==> config.mk <==
export PLATFORM = asap7
export DESIGN_NAME = multiplication
export DESIGN_NICKNAME = d
export VERILOG_FILES = /design/src/rtl/multiplication_pkg.sv /design/src/rtl/multiplication.sv
export SDC_FILE = /design/constraint.sdc
export NUM_CORES = 1
export LEC_CHECK = 0
export ABC_AREA = 1
export BUFFER_PORTS_ARGS = -buffer_cell BUFx4_ASAP7_75t_R
export CELL_PAD_IN_SITES_DETAIL_PLACEMENT = 0
export CELL_PAD_IN_SITES_GLOBAL_PLACEMENT = 1
export CORE_ASPECT_RATIO = 0.6
export CORE_UTILIZATION = 42
export CORNER = WC
export CTS_CLUSTER_SIZE = 8
export DETAILED_ROUTE_END_ITERATION = 10
export GPL_TIMING_DRIVEN = 0
export PLACE_DENSITY_LB_ADDON = 0.12
export SYNTH_ARGS = -nofsm -noshare
export SYNTH_HDL_FRONTEND = slang
export SYNTH_SLANG_ARGS = --single-unit
==> constraint.sdc <==
# times in ps, capacitances in fF
create_clock -name clk_i -period 580 [get_ports clk_i]
set_clock_uncertainty 10 [all_clocks]
set_input_delay 174 -clock clk_i [delete_from_list [all_inputs] [get_ports clk_i]]
set_output_delay 174 -clock clk_i [all_outputs]
set_load 1 [all_outputs]
==> src/rtl/multiplication_pkg.sv <==
// Shared types and constants for the sequential shift-add multiplier.
//   state_t      : controller states IDLE / OP / DONE
//   DEFAULT_N    : default operand width
//   count_width(): width of the iteration counter for a given operand width
package multiplication_pkg;

  typedef enum logic [1:0] {
    IDLE = 2'd0,
    OP   = 2'd1,
    DONE = 2'd2
  } state_t;

  localparam int unsigned DEFAULT_N = 32;

  // The counter holds N-1 at most, which always fits in $clog2(N) bits for N >= 2.
  function automatic int unsigned count_width(input int unsigned n);
    return (n < 2) ? 1 : $clog2(n);
  endfunction

endpackage

==> src/rtl/multiplication.sv <==
// Sequential radix-2 shift-add unsigned multiplier, N x N -> 2N bits in N iterations.
// Shares the start/done handshake of the divider.
//
// Ports:
//   clk_i          clock, rising edge
//   reset_ni       asynchronous active-low reset
//   start_i        request, sampled only while ready_o is high
//   multiplicand_i operand A, captured on the accepting edge
//   multiplier_i   operand B, captured on the accepting edge
//   ready_o        high in IDLE
//   done_o         one-cycle pulse when product_o becomes valid
//   product_o      A*B, stable from done_o until the next accepted start
//
// Build option: MULTIPLICATION_ZERO_SKIP_EN finishes in one cycle when either operand is zero.
module multiplication
  import multiplication_pkg::*;
#(
  parameter int unsigned N = DEFAULT_N
) (
  input  logic             clk_i,
  input  logic             reset_ni,
  input  logic             start_i,
  input  logic [N-1:0]     multiplicand_i,
  input  logic [N-1:0]     multiplier_i,
  output logic             ready_o,
  output logic             done_o,
  output logic [2*N-1:0]   product_o
);

  localparam int unsigned CW = count_width(N);

  state_t           state_q, state_d;
  logic [N-1:0]     mcand_q, mcand_d;
  logic [2*N-1:0]   p_q, p_d;
  logic [CW-1:0]    count_q, count_d;
  logic [N:0]       sum;

  // One N+1-bit adder: upper half of P plus the multiplicand when the current LSB is set.
  assign sum = {1'b0, p_q[2*N-1:N]} + {1'b0, (p_q[0] ? mcand_q : {N{1'b0}})};

  // State register
  always_ff @(posedge clk_i or negedge reset_ni) begin
    if (!reset_ni) begin
      state_q <= IDLE;
      mcand_q <= '0;
      p_q     <= '0;
      count_q <= '0;
    end else begin
      state_q <= state_d;
      mcand_q <= mcand_d;
      p_q     <= p_d;
      count_q <= count_d;
    end
  end

  // Next-state and datapath
  always_comb begin
    state_d = state_q;
    mcand_d = mcand_q;
    p_d     = p_q;
    count_d = count_q;
    unique case (state_q)
      IDLE: begin
        if (start_i) begin
`ifdef MULTIPLICATION_ZERO_SKIP_EN
          if ((multiplicand_i == '0) || (multiplier_i == '0)) begin
            mcand_d = multiplicand_i;
            p_d     = '0;
            count_d = '0;
            state_d = DONE;
          end else begin
            mcand_d = multiplicand_i;
            p_d     = {{N{1'b0}}, multiplier_i};
            count_d = CW'(N - 1);
            state_d = OP;
          end
`else
          mcand_d = multiplicand_i;
          p_d     = {{N{1'b0}}, multiplier_i};
          count_d = CW'(N - 1);
          state_d = OP;
`endif
        end
      end
      OP: begin
        // Right shift with the adder carry entering the MSB.
        p_d = {sum, p_q[N-1:1]};
        if (count_q == '0) begin
          state_d = DONE;
        end else begin
          count_d = count_q - 1'b1;
        end
      end
      DONE: begin
        state_d = IDLE;
      end
      default: begin
        state_d = IDLE;
      end
    endcase
  end

  // Outputs are pure decodes of registered state.
  always_comb begin
    ready_o   = (state_q == IDLE);
    done_o    = (state_q == DONE);
    product_o = p_q;
  end

endmodule

==> asap7_excerpts/config.mk <==
# From asap7/config.mk (excerpt)
# A value set with ?= is a default, which the design's own settings replace.
export DONT_USE_CELLS          = *x1p*_ASAP7* *xp*_ASAP7*
export DONT_USE_CELLS          += SDF* ICG*
export IO_PLACER_H             ?= M4
export IO_PLACER_V             ?= M5
export MIN_ROUTING_LAYER       ?= M2
export MIN_CLK_ROUTING_LAYER   ?= M4
export MAX_ROUTING_LAYER       ?= M7
==> asap7_excerpts/tech.lef <==
# From asap7/lef/asap7_tech_1x_201209.lef (excerpt)
LAYER M1
  TYPE ROUTING ;
  DIRECTION VERTICAL ;
  PITCH 0.036 ;
  WIDTH 0.018 ;
END M1
LAYER M2
  TYPE ROUTING ;
  DIRECTION HORIZONTAL ;
  WIDTH 0.018 ;
  PITCH 0.045 0.036 ;
END M2
LAYER M3
  TYPE ROUTING ;
  DIRECTION VERTICAL ;
  PITCH 0.036 ;
  WIDTH 0.018 ;
END M3
LAYER M4
  TYPE ROUTING ;
  DIRECTION HORIZONTAL ;
  PITCH 0.048 ;
  WIDTH 0.024 ;
END M4
LAYER M5
  TYPE ROUTING ;
  DIRECTION VERTICAL ;
  PITCH 0.048 ;
  WIDTH 0.024 ;
END M5
LAYER M6
  TYPE ROUTING ;
  DIRECTION HORIZONTAL ;
  PITCH 0.064 ;
  WIDTH 0.032 ;
END M6
LAYER M7
  TYPE ROUTING ;
  DIRECTION VERTICAL ;
  PITCH 0.064 ;
  WIDTH 0.032 ;
  TYPE ROUTING ;
  DIRECTION VERTICAL ;
END M7
# From asap7/lef/asap7sc7p5t_28_R_1x_220121a.lef (excerpt)
SITE asap7sc7p5t
  CLASS CORE ;
  SIZE 0.054 BY 0.270 ;
END asap7sc7p5t
==> asap7_excerpts/setRC.tcl <==
# From asap7/setRC.tcl (excerpt)
# kohm/um and fF/um, for estimates until the routed wires are extracted.
set_layer_rc -layer M2 -resistance 4.62311E-02 -capacitance 1.84542E-01
set_layer_rc -layer M3 -resistance 3.63251E-02 -capacitance 1.53955E-01
set_layer_rc -layer M4 -resistance 2.03083E-02 -capacitance 1.89434E-01
set_layer_rc -layer M5 -resistance 1.93005E-02 -capacitance 1.71593E-01
set_layer_rc -layer M6 -resistance 1.18619E-02 -capacitance 1.76146E-01
set_layer_rc -layer M7 -resistance 1.25311E-02 -capacitance 1.47030E-01
set_wire_rc -signal -resistance 3.23151E-02 -capacitance 1.73323E-01
set_wire_rc -clock -resistance 5.13971E-02 -capacitance 1.44549E-01
==> asap7_excerpts/cells.lib <==
/* Excerpt of the cell library that the flow read, with its values unchanged. Cells: for some kinds
   of gate, the type with the most instances after synthesis of run 1. It also covers part of the
   worst setup path after synthesis of run 1. Delay tables are given for some arcs of that path, cut
   to the rows and columns near its slews and loads. Where several tables fit an arc's edges, the
   slowest sets its delay; tables that set no delay on this path are left out. Units and nominal
   conditions, the same in each file, are given once. Everything else is left out. */
/* asap7/lib/NLDM/asap7sc7p5t_INVBUF_RVT_SS_nldm_220122.lib.gz */
library (asap7sc7p5t_INVBUF_RVT_SS_nldm_211120) {
  delay_model : table_lookup;
  capacitive_load_unit (1,ff);
  leakage_power_unit : "1pW";
  time_unit : "1ps";
  voltage_unit : "1V";
  nom_temperature : 100;
  nom_voltage : 0.63;
  operating_conditions (PVT_0P63V_100C) {
    process : 1;
    temperature : 100;
    voltage : 0.63;
  }
  lu_table_template (delay_template_7x7_x1) {
    variable_1 : input_net_transition;
    variable_2 : total_output_net_capacitance;
  }
  cell (BUFx12f_ASAP7_75t_R) {
    area : 0.26244;
    pin (Y) {
      direction : output;
      function : "A";
      timing () {
        related_pin : "A";
        timing_sense : positive_unate;
        timing_type : combinational;
        cell_rise (delay_template_7x7_x1) {
          index_1 ("40, 80, 160");
          index_2 ("5.76, 11.52");
          values ( \
            "32.95, 36.8993", \
            "42.113, 46.1799", \
            "54.9534, 59.3618" \
          );
        }
      }
    }
    pin (A) {
      direction : input;
      capacitance : 2.17579;
    }
  }
  cell (INVx1_ASAP7_75t_R) {
    area : 0.04374;
    leakage_power () {
      value : 707.158;
    }
    pin (Y) {
      direction : output;
      function : "!A";
    }
    pin (A) {
      direction : input;
      capacitance : 0.578766;
    }
  }
}
/* asap7/lib/NLDM/asap7sc7p5t_OA_RVT_SS_nldm_211120.lib.gz */
library (asap7sc7p5t_OA_RVT_SS_nldm_211120) {
  lu_table_template (delay_template_7x7_x1) {
    variable_1 : input_net_transition;
    variable_2 : total_output_net_capacitance;
  }
  cell (OAI21x1_ASAP7_75t_R) {
    area : 0.11664;
    pin (Y) {
      direction : output;
      function : "(!A1 * !A2) + (!B)";
      timing () {
        related_pin : "A2";
        timing_sense : negative_unate;
        timing_type : combinational;
        cell_fall (delay_template_7x7_x1) {
          index_1 ("40, 80");
          index_2 ("0.72, 1.44");
          values ( \
            "18.8855, 22.7291", \
            "24.6344, 29.6402" \
          );
        }
      }
    }
    pin (A1) {
      direction : input;
      capacitance : 1.02824;
    }
    pin (A2) {
      direction : input;
      capacitance : 0.874367;
    }
    pin (B) {
      direction : input;
      capacitance : 1.16756;
    }
  }
}
/* asap7/lib/NLDM/asap7sc7p5t_SEQ_RVT_SS_nldm_220123.lib */
library (asap7sc7p5t_SEQ_RVT_SS_nldm_220123) {
  lu_table_template (delay_template_7x7) {
    variable_1 : input_net_transition;
    variable_2 : total_output_net_capacitance;
  }
  cell (DFFASRHQNx1_ASAP7_75t_R) {
    area : 0.37908;
    pin (QN) {
      direction : output;
      function : "IQN";
      timing () {
        related_pin : "CLK";
        timing_sense : non_unate;
        timing_type : rising_edge;
        cell_rise (delay_template_7x7) {
          index_1 ("5, 10");
          index_2 ("1.44, 2.88");
          values ( \
            "83.5419, 97.0244", \
            "85.3986, 98.8772" \
          );
        }
      }
    }
    pin (CLK) {
      direction : input;
      capacitance : 0.433982;
    }
    pin (D) {
      direction : input;
      capacitance : 0.527811;
    }
    pin (RESETN) {
      direction : input;
      capacitance : 0.704025;
    }
    pin (SETN) {
      direction : input;
      capacitance : 1.02641;
    }
    ff (IQN,IQNN) {
      clear : "!SETN";
      clocked_on : "CLK";
      next_state : "!D";
      preset : "!RESETN";
    }
  }
}
/* asap7/lib/NLDM/asap7sc7p5t_SIMPLE_RVT_SS_nldm_211120.lib.gz */
library (asap7sc7p5t_SIMPLE_RVT_SS_nldm_211120) {
  lu_table_template (delay_template_7x7_x1) {
    variable_1 : input_net_transition;
    variable_2 : total_output_net_capacitance;
  }
  cell (AND2x2_ASAP7_75t_R) {
    area : 0.08748;
    pin (Y) {
      direction : output;
      function : "(A * B)";
      timing () {
        related_pin : "B";
        timing_sense : positive_unate;
        timing_type : combinational;
        cell_fall (delay_template_7x7_x1) {
          index_1 ("10, 20, 40");
          index_2 ("1.44, 2.88, 5.76");
          values ( \
            "30.1334, 34.8366, 42.7967", \
            "33.7086, 38.4094, 46.3877", \
            "40.9098, 45.5245, 53.4123" \
          );
        }
      }
    }
    pin (A) {
      direction : input;
      capacitance : 0.447496;
    }
    pin (B) {
      direction : input;
      capacitance : 0.490388;
    }
  }
  cell (FAx1_ASAP7_75t_R) {
    area : 0.20412;
    pin (CON) {
      direction : output;
      function : "(!A * !B) + (!A * !CI) + (!B * !CI)";
      timing () {
        related_pin : "B";
        timing_sense : negative_unate;
        timing_type : combinational;
        when : "(!A * CI)";
        cell_rise (delay_template_7x7_x1) {
          index_1 ("20, 40, 80");
          index_2 ("1.44, 2.88");
          values ( \
            "44.8425, 63.7825", \
            "50.8346, 69.5097", \
            "63.4268, 82.0602" \
          );
        }
      }
    }
    pin (SN) {
      direction : output;
      function : "(A * B * !CI) + (A * !B * CI) + (!A * B * CI) + (!A * !B * !CI)";
    }
    pin (A) {
      direction : input;
      capacitance : 1.68142;
    }
    pin (B) {
      direction : input;
      capacitance : 1.83977;
    }
    pin (CI) {
      direction : input;
      capacitance : 1.3961;
    }
  }
  cell (NAND2x1_ASAP7_75t_R) {
    area : 0.08748;
    leakage_power () {
      value : 1019.9;
    }
    pin (Y) {
      direction : output;
      function : "(!A) + (!B)";
    }
    pin (A) {
      direction : input;
      capacitance : 0.924899;
    }
    pin (B) {
      direction : input;
      capacitance : 0.924444;
    }
  }
  cell (NOR2x1_ASAP7_75t_R) {
    area : 0.08748;
    leakage_power () {
      value : 1352.53;
    }
    pin (Y) {
      direction : output;
      function : "(!A * !B)";
    }
    pin (A) {
      direction : input;
      capacitance : 0.940205;
    }
    pin (B) {
      direction : input;
      capacitance : 0.955654;
    }
  }
  cell (NOR3x1_ASAP7_75t_R) {
    area : 0.16038;
    pin (Y) {
      direction : output;
      function : "(!A * !B * !C)";
      timing () {
        related_pin : "B";
        timing_sense : negative_unate;
        timing_type : combinational;
        cell_fall (delay_template_7x7_x1) {
          index_1 ("80, 160");
          index_2 ("0.72, 1.44, 2.88");
          values ( \
            "36.0938, 42.0527, 51.9829", \
            "50.4826, 58.5274, 71.9754" \
          );
        }
      }
    }
    pin (A) {
      direction : input;
      capacitance : 1.23665;
    }
    pin (B) {
      direction : input;
      capacitance : 1.19875;
    }
    pin (C) {
      direction : input;
      capacitance : 1.15363;
    }
  }
}
Use of the excerpt's cells after synthesis of run 1:

Cells by type
* INVx1: number 141, area of all instances 6.167 um2
* NOR2x1: number 127, area of all instances 11.110 um2
* NAND2x1: number 110, area of all instances 9.623 um2
* DFFASRHQNx1: number 103, area of all instances 39.045 um2
* OAI21x1: number 88, area of all instances 10.264 um2
* AND2x2: number 21, area of all instances 1.837 um2
* NOR3x1: number 11, area of all instances 1.764 um2
* BUFx12f: number 5, area of all instances 1.312 um2
* FAx1: number 1, area of all instances 0.204 um2
* types not in the excerpt (23): number 364, area of all instances 40.037 um2
* all cells: number 971, area of all instances 121.364 um2

Worst setup path after synthesis of run 1, arc by arc:

Ideal clock, no wire load.

* path kind: register to register
* clock arrival at the launching flip-flop: 0.0 ps

Arc by arc
* DFFASRHQNx1: arc CLK to QN, edge in and out rise to rise, slew at the input 0.0 ps, load capacitance 2.18 fF, arc delay 88.6 ps
* BUFx12f: arc A to Y, edge in and out rise to rise, slew at the input 52.1 ps, load capacitance 9.56 fF, arc delay 38.4 ps
* BUFx6f: arc A to Y, edge in and out rise to rise, slew at the input 19.9 ps, load capacitance 9.80 fF, arc delay 34.5 ps
* NOR2x1: arc B to Y, edge in and out rise to fall, slew at the input 29.3 ps, load capacitance 1.47 fF, arc delay 22.5 ps
* NAND2x1: arc B to Y, edge in and out fall to rise, slew at the input 30.1 ps, load capacitance 2.02 fF, arc delay 29.8 ps
* INVx1: arc A to Y, edge in and out rise to fall, slew at the input 42.6 ps, load capacitance 2.76 fF, arc delay 32.0 ps
* FAx1: arc B to CON, edge in and out fall to rise, slew at the input 36.1 ps, load capacitance 1.74 fF, arc delay 53.6 ps
* NOR3x1: arc B to Y, edge in and out rise to fall, slew at the input 85.4 ps, load capacitance 1.45 fF, arc delay 43.2 ps
* OAI21x1: arc A2 to Y, edge in and out fall to rise, slew at the input 41.4 ps, load capacitance 2.24 fF, arc delay 33.9 ps
* NOR2x1: arc A to Y, edge in and out rise to fall, slew at the input 47.0 ps, load capacitance 1.60 fF, arc delay 31.1 ps
* OAI21x1: arc A1 to Y, edge in and out fall to rise, slew at the input 31.2 ps, load capacitance 2.69 fF, arc delay 35.7 ps
* OAI21x1: arc A2 to Y, edge in and out rise to fall, slew at the input 51.9 ps, load capacitance 1.36 fF, arc delay 24.3 ps
* AND2x2: arc B to Y, edge in and out fall to fall, slew at the input 26.8 ps, load capacitance 1.02 fF, arc delay 34.8 ps
* OAI21x1: arc A1 to Y, edge in and out fall to rise, slew at the input 13.7 ps, load capacitance 0.53 fF, arc delay 16.4 ps

* data arrival time: 518.7 ps
* required time: 533.0 ps
* slack: 14.3 ps

==> results of run 1 <==
[logic make-up (layout without fill, tap and decap cells)]
family,Yosys count,after routing,synth area share
AO/OA/AOI/OAI,326,326,0.287
AND/OR/NAND/NOR,312,312,0.249
buffers and inverters,187,368,0.0861
flip-flops,103,103,0.322
XOR/XNOR,40,40,0.0529
adder cells (fa/ha/maj),2,2,0.00276
other,1,103,0.000360
[what timing repair did]
action                     CTS  global route
setup endpoints to repair   16            17
setup buffers                9            22
pin swaps                   18            31
resized for setup            9            20
[critical path: cells and delay by family (launching register included)]
kind / cells / cell delay [ps]
AO/OA/AOI/OAI: 4 / 128
AND/OR/NAND/NOR: 5 / 162
buffers and inverters: 3 / 93
adder cells (fa/ha/maj): 1 / 56
flip-flops: 1 / 90
[cell type report]
cell class              instances  area (sq um)  share of cell area
clock inverters                 6          1.31             0.00878
inverters                     148          6.68              0.0447
clock buffers                  10          1.65              0.0110
well taps                      96          2.80              0.0187
flip-flops and latches        103          39.0               0.261
plain buffers                  39          3.95              0.0264
repair buffers                165          16.5               0.111
tie cells                     103          4.51              0.0302
multi-input cells             680          72.9               0.488
[path summary, 6_finish.rpt]
check | depth (start not counted) | to | slack, ps
max | 13 | product_o[51]$_DFFE_PN0P_ | 3
min | 1 | product_o[32]$_DFFE_PN0P_ | 75
max reg2reg | 13 | product_o[51]$_DFFE_PN0P_ | 3
min reg2reg | 1 | product_o[32]$_DFFE_PN0P_ | 75
max in group asynchronous | 2 | product_o[36]$_DFFE_PN0P_ | 352
min in group asynchronous | 1 | mcand_q[23]$_DFFE_PN0P_ | 83
[per-stage QoR]
stage | power, mW | TNS [ps] | instances | instance area, sq um
after detailed placement | 1.52 | -503 | 1303 | 143
final | 1.69 | 0 | 1350 | 149
after global placement | 1.51 | -496 | 1301 | 142
after floorplan | 1.28 | 0 | 1073 | 126
after CTS | 1.65 | 0 | 1328 | 147
after global routing | 1.76 | -159 | 1350 | 149
[metal layers]
metal / up-vias / global-route usage / share of wire
M1: 3548 / - / -
M2: 5326 / 0.308 / 0.48
M3: 613 / 0.157 / 0.37
M4: 119 / 0.0422 / 0.12
M5: 0 / 0.0256 / 0.037
M6: 0 / 0 / 0
M7: - / 0 / 0
[registers in the layout, indices dropped and copies added (netlist names)]
signal	flops
mcand_q	32
state_q	2
count_q	5
product_o	64
[report_power, final]
group	switching, mW	internal (mW)	total, mW	leakage, nW
Combinational	0.648	0.553	1.20	1260
Clock	0.0669	0.0492	0.116	43.4
Sequential	0.0735	0.295	0.369	247
[placed cells by master (no fill, tap or decap), types with 9 or more instances in the layout]
master / n
BUFx4: 131
TIEHIx1: 103
NOR3x1: 11
BUFx3: 9
NOR2x1: 117
NAND2x2: 25
XOR2x2: 40
NAND2x1: 102
INVx1: 136
AND2x2: 20
OAI21x1: 88
DFFASRHQNx1: 103
AOI21x1: 72
AO21x1: 105
NOR2x2: 27
INVx2: 10
OA21x2: 41
BUFx2: 56
BUFx8: 9
==> insert_results.sql, run 1 <==
INSERT INTO impl_metrics (metric_group, metric, value, unit) VALUES
('worst_setup_path', 'slowest_delay', '90', 'ps'),
('clock_network', 'clock_tree_from_tritoncts', 'built', ''),
('worst_setup_path', 'path_class', 'register to register', ''),
('worst_setup_path', 'kind_of_start_point_of_the_critical_path', 'register', ''),
('clock_network', 'htree_num_levels', '3', ''),
('floorplanning', 'floorplan.die.width', '23.9', 'um'),
('route', 'wire_per_inst', '2.37', 'um'),
('yosys', 'ys_warn_count', '1', ''),
('run', 'cap_viol_max_count', '0', ''),
('clock_network', 'hold_buffers', '0', ''),
('grt', 'grt_first_pass_wirelength', '4750', 'um'),
('power_and_ir_drop', 'p_leak', '1550', 'nW'),
('yosys', 'synthMostInstantiatedCell', 'INVx1', ''),
('yosys', 'async_flop_share', '1.00', ''),
('clock_network', 'clk_pin_slew', '32', 'ps'),
('worst_setup_path', 'crit_path_start', 'product_o[0]$_DFFE_PN0P_', ''),
('yosys', 'yosysUniqueCellTypes', '32', ''),
('route', 'via_per_inst', '7.12', ''),
('clock_network', 'clock-sinks', '103', ''),
('floorplanning', 'height_of_the_chip', '15.2', 'um'),
('floorplanning', 'initial_utilization', '0.428', ''),
('timing', 'maxClockFrequency', '1730', 'MHz'),
('route', 'routed-wl-m3', '1180', 'um'),
('worst_setup_path', 'worst_r2r_startpoint', 'product_o[0]$_DFFE_PN0P_', ''),
('route', 'final_antenna_net_count', '0', ''),
('worst_hold_path', 'hold_path_startpoint', 'product_o[32]$_DFFE_PN0P_', ''),
('yosys', 'synthDominantAreaCellType', 'DFFASRHQNx1', ''),
('yosys', 'synth_sequential_area_ratio', '0.322', ''),
('timing', 'maxSlewHeadroom', '0.626', ''),
('cells_and_area', 'insertedDiodeCount', '0', ''),
('worst_hold_path', 'hold_path_class', 'register to register', ''),
('yosys', 'synth_common_cells', '141 x INVx1, 127 x NOR2x1, 110 x NAND2x1, 105 x AO21x1, 103 x DFFASRHQNx1', ''),
('floorplanning', 'core-area', '283', 'sq um'),
('route', 'dr.pass1.iters', '3', ''),
('timing', 'slew_violations', '0', ''),
('placed_design', 'gp_congestion', '0.612', ''),
('power_and_ir_drop', 'irDropWorstVdd', '4240', 'uV'),
('worst_setup_path', 'critical_path_arrival', '620', 'ps'),
('route', 'wl_m2', '1520', 'um'),
('timing', 'timing.final.crit_period', '577', 'ps'),
('worst_setup_path', 'critical_path.max_fanout', '6', ''),
('timing', 'timing.final.hold_violations', '0', ''),
('floorplanning', 'std_cell_rows', '48', ''),
('grt', 'grt_pass1_vias', '8215', ''),
('status', 'run_status', 'finished clean', ''),
('cells_and_area', 'layout-area-overhead-vs-synth', '23.1', '%'),
('route', 'drc', '0', ''),
('cells_and_area', 'final_util', '0.527', ''),
('cells_and_area', 'layout.filler_cells', '1597', ''),
('floorplanning', 'die_area', '363', 'sq um'),
('timing', 'rsz0062_at_grt', 'true', ''),
('clock_network', 'clockBufferDepth', '2', ''),
('yosys', 'synth_cells', '971', ''),
('worst_setup_path', 'required', '623', 'ps'),
('yosys', 'synth_top_area_share', '0.322', ''),
('placed_design', 'place.detailed.hpwl', '2650', 'um'),
('cells_and_area', 'layout-drive-gt1-share', '0.315', ''),
('clock_network', 'clockRootBuffer', 'BUFx8', ''),
('yosys', 'ys_dominant_reg_cell', 'DFFASRHQNx1', ''),
('placed_design', 'preCtsSetupSlack', '-51.5', 'ps'),
('floorplanning', 'io_pins', '133', ''),
('route', 'detailroute.via_count', '9606', ''),
('grt', 'largest_net_degree_at_the_start_of_global_routing', '41', ''),
('grt', 'global_route.overflow_total', '0', ''),
('yosys', 'yosys_register_bits', '103', ''),
('worst_setup_path', 'path_common_cell', 'OAI21x1', ''),
('timing', 'setup-violations-final', '0', ''),
('worst_setup_path', 'ordered_list_of_cells_on_the_worst_path', 'BUFx12 -> BUFx12f -> NOR2x2 -> NAND2x2 -> INVx2 -> FAx1 -> NOR3x1 -> OAI21x1 -> NOR2x1 -> OAI21x1 -> OAI21x1 -> AND2x2 -> OAI21x1', ''),
('cells_and_area', 'fin_nets', '1317', ''),
('route', 'm4_wirelength', '372', 'um'),
('yosys', 'post_synth_instance_area', '121', 'sq um');
No activity file was read; power rests on OpenSTA's default activity.
==> run 2, diff against run 1 <==
--- a/config.mk
+++ b/config.mk
@@ -10,7 +10,7 @@
 export CELL_PAD_IN_SITES_DETAIL_PLACEMENT = 0
 export CELL_PAD_IN_SITES_GLOBAL_PLACEMENT = 1
 export CORE_ASPECT_RATIO = 0.6
-export CORE_UTILIZATION = 42
+export CORE_UTILIZATION = 46
 export CORNER = WC
 export CTS_CLUSTER_SIZE = 8
 export DETAILED_ROUTE_END_ITERATION = 10
==> constraint.sdc (replaced) <==
# times in ps, capacitances in fF
create_clock -name clk_i -period 560 [get_ports clk_i]
set_clock_uncertainty 10 [all_clocks]
set_input_delay 168 -clock clk_i [delete_from_list [all_inputs] [get_ports clk_i]]
set_output_delay 168 -clock clk_i [all_outputs]
set_load 1 [all_outputs]
==> insert_results.sql, run 2 (synthesis results as in run 1) <==
INSERT INTO impl_metrics (metric_group, metric, value, unit) VALUES
('worst_setup_path', 'kind_of_start_point_of_the_critical_path', 'register', ''),
('timing', 'timing.final.crit_period', '574', 'ps'),
('clock_network', 'htree_num_levels', '3', ''),
('cells_and_area', 'instances_no_fill', '1359', ''),
('worst_setup_path', 'required', '631', 'ps'),
('grt', 'grt_usage', '0.118', ''),
('status', 'run_status', 'finished, violations left', ''),
('clock_network', 'hold_buffers', '0', ''),
('power_and_ir_drop', 'p_per_area', '11700', 'nW/um^2'),
('route', 'routed_wl', '3210', 'um'),
('worst_setup_path', 'path_class', 'register to register', ''),
('cells_and_area', 'insertedDiodeCount', '0', ''),
('run', 'cap_viol_max_count', '0', ''),
('cells_and_area', 'layout.filler_cells', '1510', ''),
('cells_and_area', 'layout.cells.most_common_list', '139 x BUFx4, 133 x INVx1, 115 x NOR2x1, 105 x AO21x1', ''),
('placed_design', 'placement.cell_area', '143', 'sq um'),
('worst_setup_path', 'critical_path.max_fanout', '7', ''),
('cells_and_area', 'largest_register_ffs', '64', ''),
('cells_and_area', 'final_design_area_no_fill', '150', 'sq um'),
('status', 'failed_checks', 'setup timing', ''),
('route', 'detailroute.via_count', '9732', ''),
('timing', 'layout_worst_path_cycle_share', '1.03', ''),
('timing', 'setup-violations-final', '13', ''),
('floorplanning', 'std_cell_rows', '46', ''),
('worst_setup_path', 'timing.reg2reg.setup_slack', '-14', 'ps'),
('cells_and_area', 'layout.cells.most_common', 'BUFx4', ''),
('power_and_ir_drop', 'irDropWorstVdd', '3310', 'uV'),
('timing', 'maxClockFrequency', '1740', 'MHz'),
('floorplanning', 'die_area', '335', 'sq um'),
('cells_and_area', 'register_cell_area_after_layout', '39.0', 'sq um'),
('placed_design', 'placed_cells', '1299', ''),
('grt', 'largest_net_degree_at_the_start_of_global_routing', '49', ''),
('worst_hold_path', 'hold_path_class', 'primary input to asynchronous set/reset pin', ''),
('route', 'final_antenna_net_count', '0', ''),
('clock_network', 'clk_pin_slew', '51', 'ps'),
('cells_and_area', 'layout-drive-gt1-share', '0.327', ''),
('timing', 'fin_ws', '-14.0', 'ps'),
('floorplanning', 'initial_utilization', '0.468', ''),
('cells_and_area', 'area_used_by_multi_input_combinational_logic', '73.2', 'sq um'),
('floorplanning', 'height_of_the_chip', '14.6', 'um'),
('floorplanning', 'floorplan.die.width', '23.0', 'um'),
('power_and_ir_drop', 'p_leak', '1570', 'nW'),
('grt', 'grt_pass1_vias', '8510', ''),
('placed_design', 'place.detailed.hpwl', '2610', 'um'),
('route', 'drc', '0', ''),
('timing', 'slew_violations', '0', ''),
('clock_network', 'worstSkewPairLatency', '107', 'ps'),
('timing', 'rsz0062_at_grt', 'true', ''),
('worst_setup_path', 'critical_path_arrival', '645', 'ps'),
('timing', 'timing.final.hold_violations', '0', ''),
('worst_setup_path', 'cp-end-kind', 'register', ''),
('cells_and_area', 'layout-area-overhead-vs-synth', '23.5', '%'),
('cells_and_area', 'fin_nets', '1330', ''),
('timing', 'maxSlewHeadroom', '0.625', ''),
('route', 'via_per_inst', '7.16', ''),
('placed_design', 'place.port_buffers', '132', ''),
('placed_design', 'gp_congestion', '0.638', ''),
('clock_network', 'clockRootBuffer', 'BUFx4', ''),
('floorplanning', 'io_pins', '133', ''),
('clock_network', 'clock-sinks', '103', ''),
('clock_network', 'clockBufferDepth', '2', ''),
('route', 'drt-initial-drc-count', '140', ''),
('floorplanning', 'core-area', '260', 'sq um'),
('grt', 'grt_first_pass_wirelength', '4800', 'um'),
('route', 'dr.pass1.iters', '4', ''),
('clock_network', 'clock_tree_from_tritoncts', 'built', ''),
('route', 'wire_per_inst', '2.36', 'um'),
('timing', 'timing_worst_slew_pin_value', '120', 'ps'),
('grt', 'global_route.overflow_total', '0', ''),
('clock_network', 'cts_buffers', '9', '');
## run 2: changes by cell type in the layout (fill, tap and decap cells not counted), sizes merged
cell	previous run	this run
INV	151	153
BUF	214	227
CKINVDC	3	1
## run 2: cell type report
type                       count  area share
buffer                        38      0.0259
clock buffer                  10     0.00662
clock inverter                 6     0.00574
inverter                     148      0.0449
multi-input combinational    680       0.488
sequential                   103       0.261
tap                           92      0.0179
tie                          103      0.0301
timing repair buffer         179       0.120
## run 2: final timing paths
check                                               start                        end  cells after the start
worst max-delay path             product_o[0]$_DFFE_PN0P_  product_o[53]$_DFFE_PN0P_                     14
worst min-delay path                             reset_ni  product_o[23]$_DFFE_PN0P_                      1
min in group clk_i              product_o[32]$_DFFE_PN0P_  product_o[32]$_DFFE_PN0P_                      1
worst max register to register   product_o[0]$_DFFE_PN0P_  product_o[53]$_DFFE_PN0P_                     14
max in group asynchronous                        reset_ni    mcand_q[20]$_DFFE_PN0P_                      3
worst min register to register  product_o[32]$_DFFE_PN0P_  product_o[32]$_DFFE_PN0P_                      1
## run 2: metrics by stage
stage	setup TNS, ps	hold WS [ps]	util	worst slack [ps]	power [mW]
after floorplan	0	71.3	-	0.401	1.33
after global placement	-701	73.6	0.547	-59.6	1.56
after detailed placement	-660	75.8	0.550	-56.6	1.57
after CTS	-88.6	49.3	0.570	-13.9	1.72
after global routing	-460	44.3	0.577	-33.3	1.82
final	-90.3	52.8	0.577	-14.0	1.75
## run 2: power by group
group          switching, mW  internal, mW
clock network         0.0647        0.0302
logic                  0.680         0.588
registers             0.0784         0.304
## run 2: critical path: stages (launching register included)
cell and delay (ps):
DFFASRHQNx1 101, BUFx12 52, BUFx12f 31, NOR2x2 19, NAND2x2 19, INVx2 19
FAx1 42, INVx1 39, NAND3x1 21, AOI21x1 37, NAND2x1 32, NAND2x1 40
AOI21x1 27, AND2x2 37, OAI21x1 17
## run 2: what timing repair did
| item | CTS | global route |
|---|---|---|
| pin swaps | 42 | 27 |
| setup buffers | 30 | 15 |
| setup endpoints to repair | 23 | 29 |
| gates resized for setup | 21 | 18 |
## run 2: layer usage
layer	GRT usage	wire [um]	share of wire
M2	0.333	1480	0.46
M3	0.181	1250	0.39
M4	0.0430	371	0.12
M5	0.0251	108	0.034
M6	0	5	0.0016
M7	0	0	0
==> run 3, diff against run 2 <==
--- a/config.mk
+++ b/config.mk
@@ -9,8 +9,8 @@
 export BUFFER_PORTS_ARGS = -buffer_cell BUFx4_ASAP7_75t_R
 export CELL_PAD_IN_SITES_DETAIL_PLACEMENT = 0
 export CELL_PAD_IN_SITES_GLOBAL_PLACEMENT = 1
-export CORE_ASPECT_RATIO = 0.6
-export CORE_UTILIZATION = 46
+export CORE_ASPECT_RATIO = 2
+export CORE_UTILIZATION = 45
 export CORNER = WC
 export CTS_CLUSTER_SIZE = 8
 export DETAILED_ROUTE_END_ITERATION = 10
==> insert_results.sql, run 3 (synthesis results as in run 1) <==
INSERT INTO impl_metrics (metric_group, metric, value, unit) VALUES
('status', 'run_status', 'finished, violations left', ''),
('status', 'failed_checks', 'setup timing', ''),
('power_and_ir_drop', 'design_power_total', '1.80', 'mW'),
('route', 'routed_wl', '3140', 'um'),
('route', 'drt-initial-drc-count', '127', ''),
('floorplanning', 'io_pins', '133', ''),
('floorplanning', 'initial_utilization', '0.458', ''),
('cells_and_area', 'layout.cells.most_common_list', '135 x INVx1, 131 x BUFx4, 106 x NOR2x1, 105 x AO21x1', ''),
('cells_and_area', 'instances_no_fill', '1455', ''),
('worst_setup_path', 'required', '606', 'ps'),
('timing', 'maxClockFrequency', '1700', 'MHz'),
('worst_setup_path', 'critical_path_arrival', '633', 'ps'),
('clock_network', 'clockBufferDepth', '2', ''),
('placed_design', 'placed_cells', '1377', ''),
('worst_hold_path', 'hold_path_class', 'register to register', ''),
('placed_design', 'place.port_buffers', '132', ''),
('route', 'via_per_inst', '6.26', ''),
('cells_and_area', 'layout-area-overhead-vs-synth', '28.3', '%'),
('floorplanning', 'std_cell_rows', '85', ''),
('cells_and_area', 'layout.filler_cells', '1610', ''),
('clock_network', 'cts_buffers', '9', ''),
('cells_and_area', 'fin_nets', '1348', ''),
('clock_network', 'clock_tree_from_tritoncts', 'built', ''),
('timing', 'timing.final.hold_violations', '0', ''),
('timing', 'fin_ws', '-27.0', 'ps'),
('route', 'detailroute.via_count', '9103', ''),
('timing', 'timing_worst_slew_pin_value', '141', 'ps'),
('clock_network', 'worstSkewPairLatency', '85', 'ps'),
('floorplanning', 'height_of_the_chip', '25.2', 'um'),
('worst_setup_path', 'path_class', 'register to register', ''),
('route', 'final_antenna_net_count', '0', ''),
('grt', 'largest_net_degree_at_the_start_of_global_routing', '39', ''),
('grt', 'global_route.overflow_total', '0', ''),
('cells_and_area', 'layout-drive-gt1-share', '0.349', ''),
('clock_network', 'clockRootBuffer', 'BUFx8', ''),
('timing', 'setup_tns', '-301', 'ps'),
('timing', 'maxSlewHeadroom', '0.560', ''),
('floorplanning', 'die_area', '343', 'sq um'),
('placed_design', 'placement.cell_area', '145', 'sq um'),
('grt', 'grt_first_pass_wirelength', '4730', 'um'),
('placed_design', 'preCtsSetupSlack', '-93.8', 'ps'),
('placed_design', 'place.detailed.hpwl', '2560', 'um'),
('route', 'drc', '0', ''),
('cells_and_area', 'insertedDiodeCount', '0', ''),
('clock_network', 'clock-sinks', '103', ''),
('power_and_ir_drop', 'irDropWorstVdd', '2900', 'uV'),
('worst_setup_path', 'critical_path.max_fanout', '6', ''),
('route', 'dr.pass1.iters', '4', ''),
('worst_setup_path', 'cp-end-kind', 'register', ''),
('worst_setup_path', 'worst_r2r_path_depth', '13', ''),
('cells_and_area', 'final_design_area_no_fill', '156', 'sq um'),
('grt', 'grt_pass1_vias', '8902', ''),
('power_and_ir_drop', 'p_per_area', '11600', 'nW/um^2'),
('clock_network', 'clk_pin_slew', '31', 'ps'),
('cells_and_area', 'final_util', '0.587', ''),
('timing', 'whs', '77.1', 'ps'),
('clock_network', 'htree_num_levels', '3', ''),
('cells_and_area', 'largest_register_ffs', '64', ''),
('worst_hold_path', 'min_delay_path_depth', '1', ''),
('timing', 'slew_violations', '0', ''),
('floorplanning', 'floorplan.die.width', '13.6', 'um'),
('power_and_ir_drop', 'p_leak', '1640', 'nW'),
('cells_and_area', 'layout.cells.most_common', 'INVx1', ''),
('route', 'wire_per_inst', '2.16', 'um'),
('run', 'cap_viol_max_count', '0', ''),
('timing', 'timing.final.crit_period', '587', 'ps'),
('grt', 'grt_usage', '0.114', ''),
('placed_design', 'gp_congestion', '0.592', ''),
('timing', 'rsz0062_at_grt', 'true', ''),
('timing', 'setup-violations-final', '23', ''),
('timing', 'layout_worst_path_cycle_share', '1.05', ''),
('worst_setup_path', 'kind_of_start_point_of_the_critical_path', 'register', ''),
('floorplanning', 'core-area', '265', 'sq um');
[run 3: cell types whose count changed in the layout (fill, tap and decap cells not counted), moves of 2 or more]
cell | before | now
BUFx3 | 9 | 16
INVx1 | 133 | 135
NOR2x1 | 115 | 106
NOR2x2 | 29 | 38
BUFx8 | 0 | 10
INVx2 | 13 | 11
BUFx6f | 5 | 3
BUFx2 | 65 | 75
NAND2x2 | 25 | 34
NAND2x1 | 102 | 93
BUFx4 | 139 | 131
[run 3: critical path, stage by stage, from the launching register on]
cell and delay, ps:
DFFASRHQNx1 90, BUFx12 43, BUFx12f 28, NOR2x2 22, NAND2x2 30, INVx2 19, FAx1 52, NOR3x1 41
OAI21x1 42, NOR2x1 34, OAI21x1 47, OAI21x1 33, AND2x2 39, OAI21x1 17
[run 3: final cells by class]
type | count | area (sq um) | area share
well taps | 170 | 4.96 | 0.0318
flip-flops and latches | 103 | 39.0 | 0.251
repair buffers | 197 | 19.4 | 0.125
plain buffers | 38 | 3.88 | 0.0249
clock inverters | 4 | 0.846 | 0.00543
multi-input cells | 680 | 74.3 | 0.477
clock buffers | 12 | 2.03 | 0.0130
inverters | 148 | 6.71 | 0.0431
tie cells | 103 | 4.51 | 0.0289
[run 3: repair_timing]
item,in CTS,in global routing
setup endpoints to repair,26,28
cloned,0,2
setup buffers,32,30
pin swaps,52,52
hold endpoints to repair,0,0
resized for setup,38,31
hold buffers,0,0
[run 3: per-layer routing]
metal | GRT usage | vias to the layer above | routed length [um]
M3 | 0.284 | 336 | 1910
M6 | 0 | 0 | 0
M5 | 0.0249 | 0 | 72
M2 | 0.197 | 5090 | 946
M7 | 0 | - | 0
M1 | - | 3609 | -
M4 | 0.0366 | 68 | 208
[run 3: final timing paths]
| path | startpoint | endpoint | slack, ps |
|---|---|---|---|
| min in group asynchronous | reset_ni | product_o[3]$_DFFE_PN0P_ | 83 |
| max in group asynchronous | reset_ni | mcand_q[18]$_DFFE_PN0P_ | 333 |
| max reg2reg | product_o[0]$_DFFE_PN0P_ | product_o[59]$_DFFE_PN0P_ | -27 |
| min | product_o[32]$_DFFE_PN0P_ | product_o[32]$_DFFE_PN0P_ | 77 |
| min reg2reg | product_o[32]$_DFFE_PN0P_ | product_o[32]$_DFFE_PN0P_ | 77 |
| max | product_o[0]$_DFFE_PN0P_ | product_o[59]$_DFFE_PN0P_ | -27 |
[run 3: power by group]
| part | leakage (nW) | total (mW) | switching [mW] | internal (mW) |
|---|---|---|---|---|
| registers | 247 | 0.381 | 0.0756 | 0.306 |
| clock network | 45.3 | 0.123 | 0.0645 | 0.0586 |
| logic | 1350 | 1.30 | 0.689 | 0.605 |
